===== src/rtl/shift_seq_pkg.sv =====
// Shared encodings for the shift sequencer: FSM state values and shift types.
package shift_seq_pkg;

    localparam logic [2:0] S_IDLE  = 3'd0;
    localparam logic [2:0] S_LOAD  = 3'd1;
    localparam logic [2:0] S_SHIFT = 3'd2;
    localparam logic [2:0] S_CAPT  = 3'd3;
    localparam logic [2:0] S_DONE  = 3'd4;

    localparam logic SH_LOGIC = 1'b0;
    localparam logic SH_ARITH = 1'b1;

    typedef enum logic [2:0] {
        StIdle  = S_IDLE,
        StLoad  = S_LOAD,
        StShift = S_SHIFT,
        StCapt  = S_CAPT,
        StDone  = S_DONE
    } state_e;

endpackage


===== src/rtl/shift_seq_cnt.sv =====
// Down-counter that tracks the remaining single-bit shifts of a job.
module shift_seq_cnt #(
    parameter int unsigned aw = 3
) (
    input  logic          clk_i,
    input  logic          rst_ni,
    input  logic          load_i,
    input  logic          dec_i,
    input  logic [aw-1:0] val_i,
    output logic          one_o
);

    logic [aw-1:0] cnt_d, cnt_q;

    // Load has priority over decrement; the two are never requested together.
    always_comb begin
        cnt_d = cnt_q;
        if (load_i) begin
            cnt_d = val_i;
        end else if (dec_i) begin
            cnt_d = cnt_q - aw'(1);
        end
    end

    // Counter register with synchronous active-low reset.
    always_ff @(posedge clk_i) begin
        if (!rst_ni) begin
            cnt_q <= '0;
        end else begin
            cnt_q <= cnt_d;
        end
    end

    assign one_o = (cnt_q == aw'(1));

endmodule


===== src/rtl/shift_seq_ctrl.sv =====
// Sequencer that builds multi-position right shifts out of single-position shift_rgst
// operations: accept a job, load the register, shift amt times, capture and hand back.
module shift_seq_ctrl
    import shift_seq_pkg::*;
#(
    parameter int unsigned w  = 4,
    parameter int unsigned aw = 3
) (
    input  logic          clk,
    input  logic          rst_b,
    input  logic          in_valid,
    output logic          in_ready,
    input  logic [w-1:0]  in_data,
    input  logic [aw-1:0] in_amt,
    input  logic          in_type,
    output logic [w-1:0]  rg_d,
    output logic          rg_ld,
    output logic          rg_sh,
    output logic          rg_sh_type,
    input  logic [w-1:0]  rg_q,
    output logic          out_valid,
    input  logic          out_ready,
    output logic [w-1:0]  out_data
);

    state_e        state_d, state_q;
    logic          accept;
    logic          cnt_load;
    logic          cnt_dec;
    logic          cnt_one;

    logic [aw-1:0] amt_q;
    logic [w-1:0]  data_q;
    logic          type_q;
    logic          ld_q;
    logic          sh_q;
    logic          out_valid_q;
    logic [w-1:0]  out_data_q;

    shift_seq_cnt #(
        .aw (aw)
    ) u_cnt (
        .clk_i  (clk),
        .rst_ni (rst_b),
        .load_i (cnt_load),
        .dec_i  (cnt_dec),
        .val_i  (amt_q),
        .one_o  (cnt_one)
    );

    // Next-state decode and counter control.
    always_comb begin
        state_d  = state_q;
        accept   = 1'b0;
        cnt_load = 1'b0;
        cnt_dec  = 1'b0;
        unique case (state_q)
            StIdle: begin
                if (in_valid) begin
                    accept  = 1'b1;
                    state_d = StLoad;
                end
            end
            StLoad: begin
                cnt_load = 1'b1;
                state_d  = (amt_q != '0) ? StShift : StCapt;
            end
            StShift: begin
                cnt_dec = 1'b1;
                // Counter enters SHIFT holding amt, so leaving at 1 gives exactly amt shifts.
                if (cnt_one) begin
                    state_d = StCapt;
                end
            end
            StCapt: begin
                state_d = StDone;
            end
            StDone: begin
                if (out_ready) begin
                    state_d = StIdle;
                end
            end
            default: begin
                state_d = StIdle;
            end
        endcase
    end

    // State and registered outputs; ld/sh strobes follow the state being entered.
    always_ff @(posedge clk) begin
        if (!rst_b) begin
            state_q     <= StIdle;
            amt_q       <= '0;
            data_q      <= '0;
            type_q      <= SH_LOGIC;
            ld_q        <= 1'b0;
            sh_q        <= 1'b0;
            out_valid_q <= 1'b0;
            out_data_q  <= '0;
        end else begin
            state_q <= state_d;
            ld_q    <= (state_d == StLoad);
            sh_q    <= (state_d == StShift);
            if (accept) begin
                data_q <= in_data;
                amt_q  <= in_amt;
                type_q <= in_type;
            end
            if (state_q == StCapt) begin
                out_data_q  <= rg_q;
                out_valid_q <= 1'b1;
            end else if ((state_q == StDone) && out_ready) begin
                out_valid_q <= 1'b0;
            end
        end
    end

    assign in_ready   = (state_q == StIdle);
    assign rg_d       = data_q;
    assign rg_sh_type = type_q;
    assign rg_ld      = ld_q;
    assign rg_sh      = sh_q;
    assign out_valid  = out_valid_q;
    assign out_data   = out_data_q;

endmodule


===== config.mk =====
export PLATFORM = ihp-sg13g2
export DESIGN_NAME = shift_seq_ctrl
export DESIGN_NICKNAME = d
export VERILOG_FILES = /design/src/rtl/shift_seq_pkg.sv /design/src/rtl/shift_seq_cnt.sv /design/src/rtl/shift_seq_ctrl.sv
export SDC_FILE = /design/constraint.sdc
export NUM_CORES = 1
export LEC_CHECK = 0
export ABC_AREA = 1
export BUFFER_PORTS_ARGS = -buffer_cell sg13g2_buf_2
export CAP_MARGIN = 30
export CORE_AREA = 20 20 83 86
export CTS_CLUSTER_SIZE = 8
export DETAILED_ROUTE_END_ITERATION = 16
export DIE_AREA = 0 0 103 106
export PLACE_DENSITY = 0.76
export SETUP_SLACK_MARGIN = 0.15
export SYNTH_ARGS = -nofsm -noshare
export SYNTH_HDL_FRONTEND = slang
export SYNTH_HIERARCHICAL = 1
export SYNTH_SLANG_ARGS = --single-unit

===== constraint.sdc =====
create_clock -name clk -period 1.1 [get_ports clk]
set_clock_uncertainty 0.1 [all_clocks]
set_input_delay 0.055 -clock clk [delete_from_list [all_inputs] [get_ports clk]]
set_output_delay 0.055 -clock clk [all_outputs]
set_load 0.02 [all_outputs]

; Yosys cells after proc, flatten, opt, wreduce, memory -nomap -nowiden
; Index checks and enable logic that the tools add are counted.
[word_totals]
wordCells = 35
output_inout_bits = 13
in_bits = 16
register_bits = 21
[op_classes]
reduce_logical = 5
n_addsub = 1
eq_ne = 7
n_mux = 13
[ops]
columns = cell, count
row1 = two-way mux 3 bit, 5
row2 = case mux 3 bit (5 select lines), 1
row3 = == test 3 x 1 -> 1 bit (second input constant), 3
row4 = == test 3 x 2 -> 1 bit (second input constant), 3
row5 = two-way mux 1 bit, 7
row6 = nonzero test 2 bit, 2
row7 = == test 3 bit (second input constant), 1
row8 = logical NOT 3 bit, 1
row9 = nonzero test 3 bit, 1
row10 = subtractor 3 x 1 -> 3 bit (second input constant), 1
row11 = logical AND 1 bit, 1

; Logic depth before layout (Yosys ltp)
; Gate-level depths: netlist (run 1).
[logic_depth]
ltp_word = 4
mapped_depth = 6

; Cells and area by module
; The synthesis (run 1) kept the hierarchy.
[modules_own_cells]
columns = mod, n_inst, cells_per_inst, area_per_inst_um2
row1 = shift_seq_ctrl, 1, 88, 1449.7
row2 = shift_seq_cnt, 1, 26, 333.7

; Worst setup path before layout (run 1)
; Ideal clock, no wire load.
[synth_path]
kind = register -> register
start = register state_q[0]
end = register u_cnt.cnt_q[2]
path_buffers = 0
path_slack_ps = 113
period_less_slack_ps = 987
stages_incl_launch_ff = 6
setup_ps = 123
required_ps = 877
arrival_ps = 764
cell_sequence = dfrbpq_1 inv_1 nor3_1 nor2_1 a22oi_1 a21oi_1
[synth_via]
elab_chain_len = 3
elab_cells_between_ends = 6
classes_between = 2 x eq/ne / 3 x mux / 1 x reduce/logical
[synth_lines]
columns = item, line
row1 = "start, declared", shift_seq_ctrl.sv:26  ; state_e state_d, state_q;
row2 = "start signal, assigned", shift_seq_ctrl.sv:92  ; state_q <= StIdle;
row3 = "start signal, assigned", shift_seq_ctrl.sv:101  ; state_q <= state_d;
row4 = == test 3 x 1 -> 1 bit *, shift_seq_ctrl.sv:57  ; unique case (state_q)
row5 = two-way mux 1 bit *, shift_seq_ctrl.sv:57
row6 = net cnt_load, shift_seq_ctrl.sv:28  ; logic cnt_load;
row7 = two-way mux 3 bit or nonzero test 2 bit (tied branches), -
row8 = "end signal, assigned", shift_seq_cnt.sv:30  ; cnt_q <= cnt_d;
row9 = "end, declared", shift_seq_cnt.sv:13  ; logic [aw-1:0] cnt_d, cnt_q;
; The timed path passes the listed nets; every way through them passes the cells marked *.
; A chain may end at the register's enable or synchronous reset.

; Worst setup path after layout (run 1)
[layout_path]
start = register state_q[0]
end = register type_q, in the netlist rg_sh_type
[layout_via]
elab_chain_len = 2
[layout_lines]
columns = item, line
row1 = logical NOT 3 bit, shift_seq_ctrl.sv:57
row2 = two-way mux 1 bit, shift_seq_ctrl.sv:57
row3 = "end signal, assigned", shift_seq_ctrl.sv:107  ; type_q <= in_type;
row4 = "end, declared", shift_seq_ctrl.sv:34  ; logic type_q;
; Every way passes these cells.

==> results of run 1 <==
-- area by class of cell --
| type | instances | area share |
|---|---|---|
| sequential | 21 | 0.394 |
| multi-input combinational | 74 | 0.252 |
| timing repair buffer | 59 | 0.241 |
| tie | 21 | 0.0581 |
| inverter | 14 | 0.0304 |
| clock buffer | 5 | 0.0173 |
| clock inverter | 3 | 0.00622 |
-- synth_stat cells, drive strengths merged --
master,instances,area share
nor2b,3,0.019
nand3b,1,0.0071
inv,14,0.044
nand2,10,0.043
a22oi,3,0.018
nand3,4,0.020
tiehi,2,0.0081
nor2,26,0.11
nand2b,1,0.0051
nor3,11,0.060
dfrbpq,21,0.58
buf,3,0.014
a21oi,10,0.051
o21ai,5,0.025
-- sequential cells by signal, summed over array words and instances (netlist names) --
name,count
amt_q,3
out_data,4
out_valid,1
rg_d,4
rg_ld,1
rg_sh,1
rg_sh_type,1
state_q,3
u_cnt/cnt_q,3
-- power by group through the flow --
stage	sequential [mW]	combinational, mW	clock, mW
2_1_floorplan	1.19	0.144	0
3_3_place_gp	1.18	0.244	0
3_5_place_dp	1.18	0.249	0
4_1_cts	1.16	0.282	0.270
5_1_grt	1.17	0.371	0.306
6_report	1.17	0.337	0.265
-- layer usage --
metal	up-vias	part of all wire	routed length, µm	global-route usage
Metal4	2	0.028	101	0
Metal3	31	0.35	1260	0.0599
Metal1	525	-	-	-
Metal2	411	0.62	2240	0.133
Metal5	-	0.0039	14	0
-- worst min-delay path by stage --
stage,startpoint,to,slack [ps],depth (start not counted)
final,rst_b,rg_ld$_SDFF_PN0_,30,3
after global routing,rst_b,rg_ld$_SDFF_PN0_,20,3
after CTS,rst_b,out_data[2]$_SDFFE_PN0P_,-60,3
after detailed placement,in_amt[1],amt_q[1]$_SDFFE_PN0P_,150,3
after global placement,in_data[3],rg_d[3]$_SDFFE_PN0P_,140,3
after floorplan,rst_b,out_data[0]$_SDFFE_PN0P_,40,2
-- stage by stage --
stage / hold slack (ps) / power [mW] / instance area, µm² / util
2_1_floorplan: 42.1 / 1.34 / 1930 / -
4_1_cts: -61.2 / 1.72 / 2450 / 0.649
5_1_grt: 24.5 / 1.85 / 2620 / 0.695
3_5_place_dp: 146 / 1.43 / 2200 / 0.582
6_report: 29.1 / 1.77 / 2620 / 0.695
3_3_place_gp: 144 / 1.42 / 2200 / 0.582
-- critical path: stages (launching register included) --
cell and delay [ps]:
dfrbpq_2 230, nor2_2 110, nand3_1 150, buf_2 150, nor2_1 70, nor3_1 50
-- logic make-up (layout without fill, tap and decap cells) --
kind of cell           Yosys count  after routing  synth area share
other                            2             21           0.00814
AND/OR/NAND/NOR                 56             56             0.262
flip-flops                      21             21             0.577
buffers and inverters           17             81            0.0580
AO/OA/AOI/OAI                   18             18            0.0946
-- what timing repair did --
action	4_1_cts	5_1_grt
gates resized for setup	4	11
setup endpoints to repair	14	14
hold buffers	9	5
endpoints found under the hold margin	16	7
pin swaps	1	5
setup buffers	5	7
==> run summary, run 1 <==
================================================================================
Last element of the critical path                                   rg_sh_type$_SDFFE_PN0P_
Switching power of the nets                                             0.377 mW
Share of power burned in the clock network                                 0.150
Worst slew pin tran                                                       148 ps
Setup repair after global routing missed its margin                         true
Ratio of cells with drive above 1 in the final layout                      0.284
Number of antenna violations at the first check in global routing              0
Static leakage                                                           89.9 nW
Total CTS buffers                                                              5
Via count of the first global-routing pass                                   890
Combinational power share                                                  0.191
Final number of max-transition violations                                      0
Final antenna-violating net count                                              0
Clock tree from TritonCTS                                                   done
Cell-internal power                                                      1.39 mW
Netlist area before placement                                           1780 µm²
Commonest non-fill, non-tap cell in the layout                             buf_2
Well-tap cell count                                                            0
Fill cell total of the finished layout                                       176
Critical setup path kind                                            flip-flop to flip-flop
Syn Area/Cell                                                           15.6 µm²
Final Worst Setup Slack                                                   125 ps
Wire length of the first global-routing pass                             5.26 mm
Shortest period the worst path allows                                     975 ps
Die H                                                                     106 µm
ANT cells                                                                      0
Sequential cell fraction of total power                                    0.659
Cell variety after synth                                                      20
Flip-flop and latch count after synthesis                                     21
Area of the multi-input gates                                            662 µm²
Yosys warning total                                                            4
Worst slack at placement                                                  101 ps
Count of H-tree levels built during CTS                                        2
Port Buf Inserts                                                              28
Root buffer selected by CTS                                                buf_2
Area of the core                                                        3770 µm²
Register-to-Register Path Depth                                                5
Number of failing setup endpoints in the final timing report                   0
Die area                                                               10900 µm²
Starting density of the core                                               0.473
Relative slew slack                                                        0.941
Synthesis-to-layout area growth                                            47.1%
Total area of sequential cells                                          1030 µm²
Count of clock tree sinks                                                     21
Hold Crit Class                                                     primary input to flip-flop
Arrival @ worst endpoint                                                  950 ps
Startpoint of the worst setup timing path                           state_q[0]$_SDFF_PN0_
Largest net degree at the start of global routing                              9
Pins over their fanout limit                                                   0
Maximum buffer depth of the clock tree                                         2
Wire per inst                                                            18.4 µm
Drt total wl                                                             3.62 mm
Number of DRC violations after detailed-routing iteration 0                   97
Part of the Yosys area used for sequential elements                        0.577
Most frequent cells in the layout                                   39 x buf_2, 21 x tiehi, 20 x nor2_1
Max-cap check violation count                                                  0
Max VDD drop                                                             4380 µV
Die width                                                                 103 µm
Highest attainable clock frequency                                      1.03 GHz
Sw Share                                                                   0.213
Worst skew pair latency                                                   200 ps
Period utilization                                                         0.887
Via count normalized by instance count                                      4.92
CTS clock-pin slew for the worst setup and hold paths                      70 ps
# IOs                                                                         29
Reg-to-reg startpoint                                               state_q[0]$_SDFF_PN0_
Remaining global-route overflow                                                0
Count of non-filler cells in the finished layout                             197
Final total negative setup slack                                            0 ps
Post-DP HPWL                                                             2.54 mm
Routability Congestion                                                     0.536
All-layer global routing usage                                            0.0454
Power per Cell Area                                                   674 nW/µm²
Remaining design rule violation count                                          0
Fin. Hold Viols                                                                0
Kind of end point of the critical path                                 flip-flop
Result of the run                                                      completed
Kind of launch point of the worst setup path                           flip-flop
Final layout net count                                                       212
Crit path max fanout                                                           6
Destination of the worst register-to-register timing path           rg_sh_type$_SDFFE_PN0P_
Dpl cells                                                                    163
Flop2flop setup slack                                                     120 ps
First-pass iteration count of the detailed router                              4
Synth Instances                                                              114
Worst path required time                                                 1070 ps
Row count                                                                     16
Vias post-DR                                                                 969
================================================================================
Note: power is estimated with default switching activity, not from simulation.
==> run 2: changes to the inputs <==
--- a/config.mk
+++ b/config.mk
@@ -5,14 +5,13 @@
 export SDC_FILE = /design/constraint.sdc
 export NUM_CORES = 1
 export LEC_CHECK = 0
-export ABC_AREA = 1
 export BUFFER_PORTS_ARGS = -buffer_cell sg13g2_buf_2
 export CAP_MARGIN = 30
 export CORE_AREA = 20 20 83 86
 export CTS_CLUSTER_SIZE = 8
 export DETAILED_ROUTE_END_ITERATION = 16
 export DIE_AREA = 0 0 103 106
-export PLACE_DENSITY = 0.76
+export PLACE_DENSITY = 0.79
 export SETUP_SLACK_MARGIN = 0.15
 export SYNTH_ARGS = -nofsm -noshare
 export SYNTH_HDL_FRONTEND = slang
==> run 2 against run 1 <==
Sequential power is 7% higher. Fmax down 7.3%. Worst setup slack worse by 77 ps. Routed wire length up 28%. First-iteration DRC count did not move. Final cell count up 3.6%. Sequential cell count is the same. Clock power up 3%. Synthesized cell count is 4.4% lower. Register-to-register slack got worse by 80 ps. Global-route usage increased by 1.5 points. Largest power group unchanged.
==> run summary, run 2 <==
================================================================================
Die area                                                               10900 µm²
Yosys warning total                                                            4
Largest net degree at the start of global routing                              9
Via count normalized by instance count                                      5.52
Library cell with the highest instance count after synthesis            dfrbpq_1
Most frequent cells in the layout                                   41 x buf_2, 23 x buf_1, 21 x tiehi
Crit path max fanout                                                           2
Synth top area share                                                       0.541
Period utilization                                                         0.956
Part of the Yosys area used for sequential elements                        0.541
Startpoint of the worst setup timing path                           state_q[1]$_SDFF_PN0_
Well-tap cell count                                                            0
Final total negative setup slack                                            0 ps
Die H                                                                     106 µm
Via count of the first global-routing pass                                  1041
Synth Instances                                                              109
Fin. Hold Viols                                                                0
Max-cap check violation count                                                  0
Setup repair after global routing missed its margin                         true
Highest attainable clock frequency                                     0.951 GHz
Launch instance of the worst min-delay path                                rst_b
Hold Crit Class                                                     primary input to flip-flop
Destination of the worst register-to-register timing path           rg_sh$_SDFF_PN0_
Number of DRC violations after detailed-routing iteration 0                   97
Fill cell total of the finished layout                                       162
First-pass iteration count of the detailed router                              4
Worst slew pin tran                                                       193 ps
Synthesis-to-layout area growth                                            48.1%
Kind of end point of the critical path                                 flip-flop
Port Buf Inserts                                                              28
Root buffer selected by CTS                                                buf_2
Wire length on Metal4                                                     261 µm
Metal4 global-route usage                                                0.00460
Worst skew pair latency                                                   200 ps
Kind of launch point of the worst setup path                           flip-flop
Final antenna-violating net count                                              0
Flop2flop setup slack                                                      50 ps
Post-synth top flop                                                     dfrbpq_1
Wire per inst                                                            22.7 µm
Drt total wl                                                             4.64 mm
Shortest period the worst path allows                                    1050 ps
Clock tree from TritonCTS                                                   done
Dominant cell type by area after synthesis                              dfrbpq_1
Starting density of the core                                               0.504
Final layout net count                                                       219
Routing layer with the top usage in global route                          Metal2
Power per Cell Area                                                   766 nW/µm²
Total CTS buffers                                                              5
Result of the run                                                      completed
Endpoint of the worst hold path                                     rg_ld$_SDFF_PN0_
# IOs                                                                         29
ANT cells                                                                      0
Reg-to-reg startpoint                                               state_q[1]$_SDFF_PN0_
Wire length the detailed router placed on Metal2                         2.70 mm
Cells taking the most area after synthesis                          dfrbpq_1 54%, o21ai_1 7.6%, nand4_1 5.7%, nand2_1 4.6%, a21oi_1 2.9%
Remaining design rule violation count                                          0
Post-DP HPWL                                                             2.86 mm
Routability Congestion                                                     0.550
Max VDD drop                                                             8840 µV
Arrival @ worst endpoint                                                 1020 ps
Commonest non-fill, non-tap cell in the layout                             buf_2
Number of failing setup endpoints in the final timing report                   0
Global-route Metal3 utilization                                           0.0731
Top cell types by occurrence after synthesis                        21 x dfrbpq_1, 16 x o21ai_1, 12 x nand2_1
Wire length of the first global-routing pass                             6.90 mm
Area of the core                                                        3770 µm²
Cell variety after synth                                                      25
Relative slew slack                                                        0.923
Static leakage                                                           82.0 nW
Count of clock tree sinks                                                     21
All-layer global routing usage                                            0.0604
Final number of max-transition violations                                      0
Maximum buffer depth of the clock tree                                         2
Hold-critical path depth                                                       3
Count of H-tree levels built during CTS                                        2
Number of antenna violations at the first check in global routing              0
CTS clock-pin slew for the worst setup and hold paths                      70 ps
Pins over their fanout limit                                                   0
Worst path required time                                                 1070 ps
Metal3 layer wire length in the routed design                            1.67 mm
Syn Area/Cell                                                           17.5 µm²
Netlist area before placement                                           1900 µm²
Grt Metal2 use                                                             0.182
Ratio of cells with drive above 1 in the final layout                      0.284
Die width                                                                 103 µm
Remaining global-route overflow                                                0
Flip-flop and latch count after synthesis                                     21
Critical setup path kind                                            flip-flop to flip-flop
Row count                                                                     16
Hold_ws                                                                  42.3 ps
Register-to-Register Path Depth                                                9
Vias post-DR                                                                1127
================================================================================
[run 2: cell count changes after synthesis, moves of 2 or more]
| cell | delta |
|---|---|
| a22oi_1 | -3 |
| nand4_1 | +10 |
| or4_2 | +2 |
| inv_1 | -6 |
| buf_1 | +5 |
| nor3_1 | -6 |
| xnor2_1 | +2 |
| buf_2 | -2 |
| nand2_1 | +3 |
| and2_1 | +3 |
| o21ai_1 | +11 |
| a21oi_1 | -4 |
| nor2_1 | -25 |
[run 2: repair_timing]
item,in CTS,in global routing
gates resized for setup,8,11
setup endpoints to repair,16,19
pin swaps,6,13
setup buffers,15,6
hold buffers,14,0
hold endpoints to repair,14,0
[run 2: kinds of logic after synthesis]
family | share of synthesized area
AOI/OAI and AO/OA | 0.112
buffers and inverters | 0.0791
other | 0.00763
muxes | 0.0105
xor gates and xnor gates | 0.0229
and+or+nand+nor | 0.228
DFF | 0.541
[run 2: where the power goes]
part / switching [mW] / total (mW) / internal (mW)
sequential: 0.0613 / 1.25 / 1.19
clock: 0.173 / 0.273 / 0.0992
combinational: 0.309 / 0.639 / 0.330
[run 2: layer usage]
layer,part of all wire,vias to the layer above
Metal1,-,561
Metal2,0.58,518
Metal3,0.36,46
Metal4,0.056,2
Metal5,0.00022,-
[run 2: stage by stage]
stage | utilization | instances | area (µm²) | power, mW | setup slack (ps)
finish | 0.747 | 204 | 2820 | 2.16 | 48.3
global route | 0.747 | 204 | 2820 | 2.24 | -41.5
CTS | 0.718 | 198 | 2710 | 2.04 | 117
detailed placement | 0.606 | 161 | 2290 | 1.68 | 35.0
global placement | 0.606 | 161 | 2290 | 1.66 | 104
floorplan | - | 128 | 2050 | 1.59 | 28.8
[run 2: worst max path at each step]
stage,end,cells after the start
2_1_floorplan,rg_ld$_SDFF_PN0_,5
3_3_place_gp,u_cnt/cnt_q[2]$_SDFFE_PN0P_,5
3_5_place_dp,u_cnt/cnt_q[2]$_SDFFE_PN0P_,5
4_1_cts,u_cnt/cnt_q[2]$_SDFFE_PN0P_,5
5_1_grt,rg_sh$_SDFF_PN0_,9
6_report,rg_sh$_SDFF_PN0_,9
[run 2: worst max-delay path, cell delays in order, from the launching register on]
cell	delay (ps)
dfrbpq_2	210
inv_4	30
buf_1	60
buf_1	60
buf_1	60
buf_1	60
buf_1	70
buf_2	80
nand4_1	120
o21ai_1	70
[run 2: cell type report]
cell class,instances,area (µm²),area share
Clock inverter,3,16.3,0.00579
Tie cell,21,152,0.0541
Inverter,7,45.4,0.0161
Timing Repair Buffer,76,793,0.281
Multi-Input combinational cell,71,733,0.260
Clock buffer,5,45.4,0.0161
Sequential cell,21,1030,0.367
==> run 3: changes to the inputs <==
--- a/config.mk
+++ b/config.mk
@@ -5,12 +5,13 @@
 export SDC_FILE = /design/constraint.sdc
 export NUM_CORES = 1
 export LEC_CHECK = 0
-export BUFFER_PORTS_ARGS = -buffer_cell sg13g2_buf_2
+export BUFFER_PORTS_ARGS = -buffer_cell sg13g2_buf_4
 export CAP_MARGIN = 30
 export CORE_AREA = 20 20 83 86
 export CTS_CLUSTER_SIZE = 8
 export DETAILED_ROUTE_END_ITERATION = 16
 export DIE_AREA = 0 0 103 106
+export GPL_TIMING_DRIVEN = 0
 export PLACE_DENSITY = 0.79
 export SETUP_SLACK_MARGIN = 0.15
 export SYNTH_ARGS = -nofsm -noshare
==> run 3 against run 2 <==
The run now ends with hold timing, setup timing unresolved. Critical path depth down 2. Die area unchanged. Final cell count did not move. Clock power barely moved. Fmax down 6.1%. Hold slack lost 130 ps. Power up 14%. Routed wire length up 9.6%. Clock-buffer cell count did not move. Highest routed layer is now Metal4.
==> run summary, run 3 (synthesis gave the netlist of run 2 again) <==
================================================================================
Result of the run                                                   finished with violations
Failing checks                                                      hold timing, setup timing
Max VDD drop                                                             5010 µV
Hold Crit Class                                                     primary input to flip-flop
Shortest period the worst path allows                                    1120 ps
Startpoint of the worst setup timing path                           state_q[1]$_SDFF_PN0_
Relative slew slack                                                        0.922
Pins over their fanout limit                                                   0
Vias post-DR                                                                1117
Final number of max-transition violations                                      0
Fin. Hold Viols                                                                3
Wire length on Metal4                                                     185 µm
Via count of the first global-routing pass                                  1107
Count of clock tree sinks                                                     21
Routability Congestion                                                     0.554
Root buffer selected by CTS                                                buf_2
Destination of the worst register-to-register timing path           rg_sh$_SDFF_PN0_
Maximum buffer depth of the clock tree                                         2
Worst skew pair latency                                                   200 ps
Die width                                                                 103 µm
Static leakage                                                           73.1 nW
Final antenna-violating net count                                              0
Post-DP HPWL                                                             3.08 mm
Utilization after layout                                                   0.849
Number of DRC violations after detailed-routing iteration 0                   96
Worst slew pin tran                                                       195 ps
Final total negative setup slack                                        -30.9 ps
Max-cap check violation count                                                  0
Total CTS buffers                                                              5
Via count normalized by instance count                                      5.48
Drt total wl                                                             5.08 mm
Remaining design rule violation count                                          0
Number of antenna violations at the first check in global routing              0
Kind of launch point of the worst setup path                           flip-flop
Worst path required time                                                 1080 ps
Setup repair after global routing missed its margin                         true
Final layout net count                                                       219
Final Worst Setup Slack                                                 -20.0 ps
Wire per inst                                                            24.9 µm
Number of failing setup endpoints in the final timing report                   2
Arrival @ worst endpoint                                                 1100 ps
Power per Cell Area                                                   767 nW/µm²
Total design power                                                       2.45 mW
Port Buf Inserts                                                              27
Total area of sequential cells                                          1030 µm²
Kind of end point of the critical path                                 flip-flop
Fill cell total of the finished layout                                       120
Crit path max fanout                                                           5
Area of the core                                                        3770 µm²
Metal3 layer wire length in the routed design                            1.87 mm
Die area                                                               10900 µm²
Highest attainable clock frequency                                     0.893 GHz
Most frequent cells in the layout                                   26 x buf_4, 21 x tiehi, 18 x dfrbpq_1
Hold_ws                                                                 -86.8 ps
Register-to-Register Path Depth                                                7
Synthesis-to-layout area growth                                            68.3%
Commonest non-fill, non-tap cell in the layout                             buf_4
Count of H-tree levels built during CTS                                        2
Launch instance of the worst min-delay path                                rst_b
Remaining global-route overflow                                                0
Last element of the critical path                                   rg_sh$_SDFF_PN0_
All-layer global routing usage                                            0.0648
Critical setup path kind                                            flip-flop to flip-flop
Largest net degree at the start of global routing                              9
Period utilization                                                          1.02
Reg-to-reg startpoint                                               state_q[1]$_SDFF_PN0_
Wire length of the first global-routing pass                             7.47 mm
Well-tap cell count                                                            0
Ratio of cells with drive above 1 in the final layout                      0.314
Die H                                                                     106 µm
Quantity of hold-fixing buffers added after cts                               13
First-pass iteration count of the detailed router                              4
CTS clock-pin slew for the worst setup and hold paths                      70 ps
# IOs                                                                         29
Highest routing layer actually used                                       Metal4
Clock tree from TritonCTS                                                   done
Count of non-filler cells in the finished layout                             204
Starting density of the core                                               0.504
Flop2flop setup slack                                                     -20 ps
Dpl cells                                                                    164
Row count                                                                     16
Wire length the detailed router placed on Metal2                         3.03 mm
Area of the multi-input gates                                            731 µm²
ANT cells                                                                      0
================================================================================
run 3: worst min-delay path by stage:
stage / end / slack [ps] / depth (start not counted)
2_1_floorplan: u_cnt/cnt_q[0]$_SDFFE_PN0P_ / 40 / 2
3_3_place_gp: u_cnt/cnt_q[1]$_SDFFE_PN0P_ / 120 / 3
3_5_place_dp: u_cnt/cnt_q[1]$_SDFFE_PN0P_ / 120 / 3
4_1_cts: u_cnt/cnt_q[1]$_SDFFE_PN0P_ / -90 / 3
5_1_grt: u_cnt/cnt_q[1]$_SDFFE_PN0P_ / -100 / 3
6_report: u_cnt/cnt_q[1]$_SDFFE_PN0P_ / -90 / 3
run 3: through the flow:
| stage | cell area, µm² | setup slack (ps) | hold slack, ps |
|---|---|---|---|
| final | 3200 | -20.0 | -86.8 |
| after CTS | 3070 | 41.0 | -91.1 |
| after detailed placement | 2510 | -233 | 122 |
| after global placement | 2440 | -4.04 | 121 |
| after global routing | 3200 | -54.3 | -99.6 |
| after floorplan | 2050 | 28.8 | 42.1 |
run 3: final cells by class:
type | instances | area share
inverter | 7 | 0.0164
clock buffer | 5 | 0.0142
timing repair buffer | 68 | 0.325
clock inverter | 3 | 0.00510
buffer | 8 | 0.0408
multi-input combinational | 71 | 0.228
tie | 21 | 0.0476
sequential | 21 | 0.323
run 3: metal layers:
metal / vias to the layer above / GRT usage
Metal2: 514 / 0.195
Metal5: - / 0
Metal1: 564 / -
Metal4: 0 / 0.00460
Metal3: 39 / 0.0783
run 3: repair_timing:
| action | 4_1_cts | 5_1_grt |
|---|---|---|
| setup buffers | 14 | 5 |
| setup endpoints to repair | 19 | 21 |
| pin swaps | 20 | 16 |
| hold endpoints to repair | 16 | 3 |
| resized for setup | 29 | 15 |
run 3: worst max-delay path: stages (launching register included):
cell and delay, ps:
dfrbpq_2 210, buf_16 80, buf_16 70, buf_1 80, buf_8 80, or4_2 250, nand4_1 70, o21ai_1 50
run 3: report_power, final:
part / internal, mW / switching (mW)
clock network: 0.0992 / 0.172
registers: 1.19 / 0.0613
logic: 0.570 / 0.364
total: 1.86 / 0.598
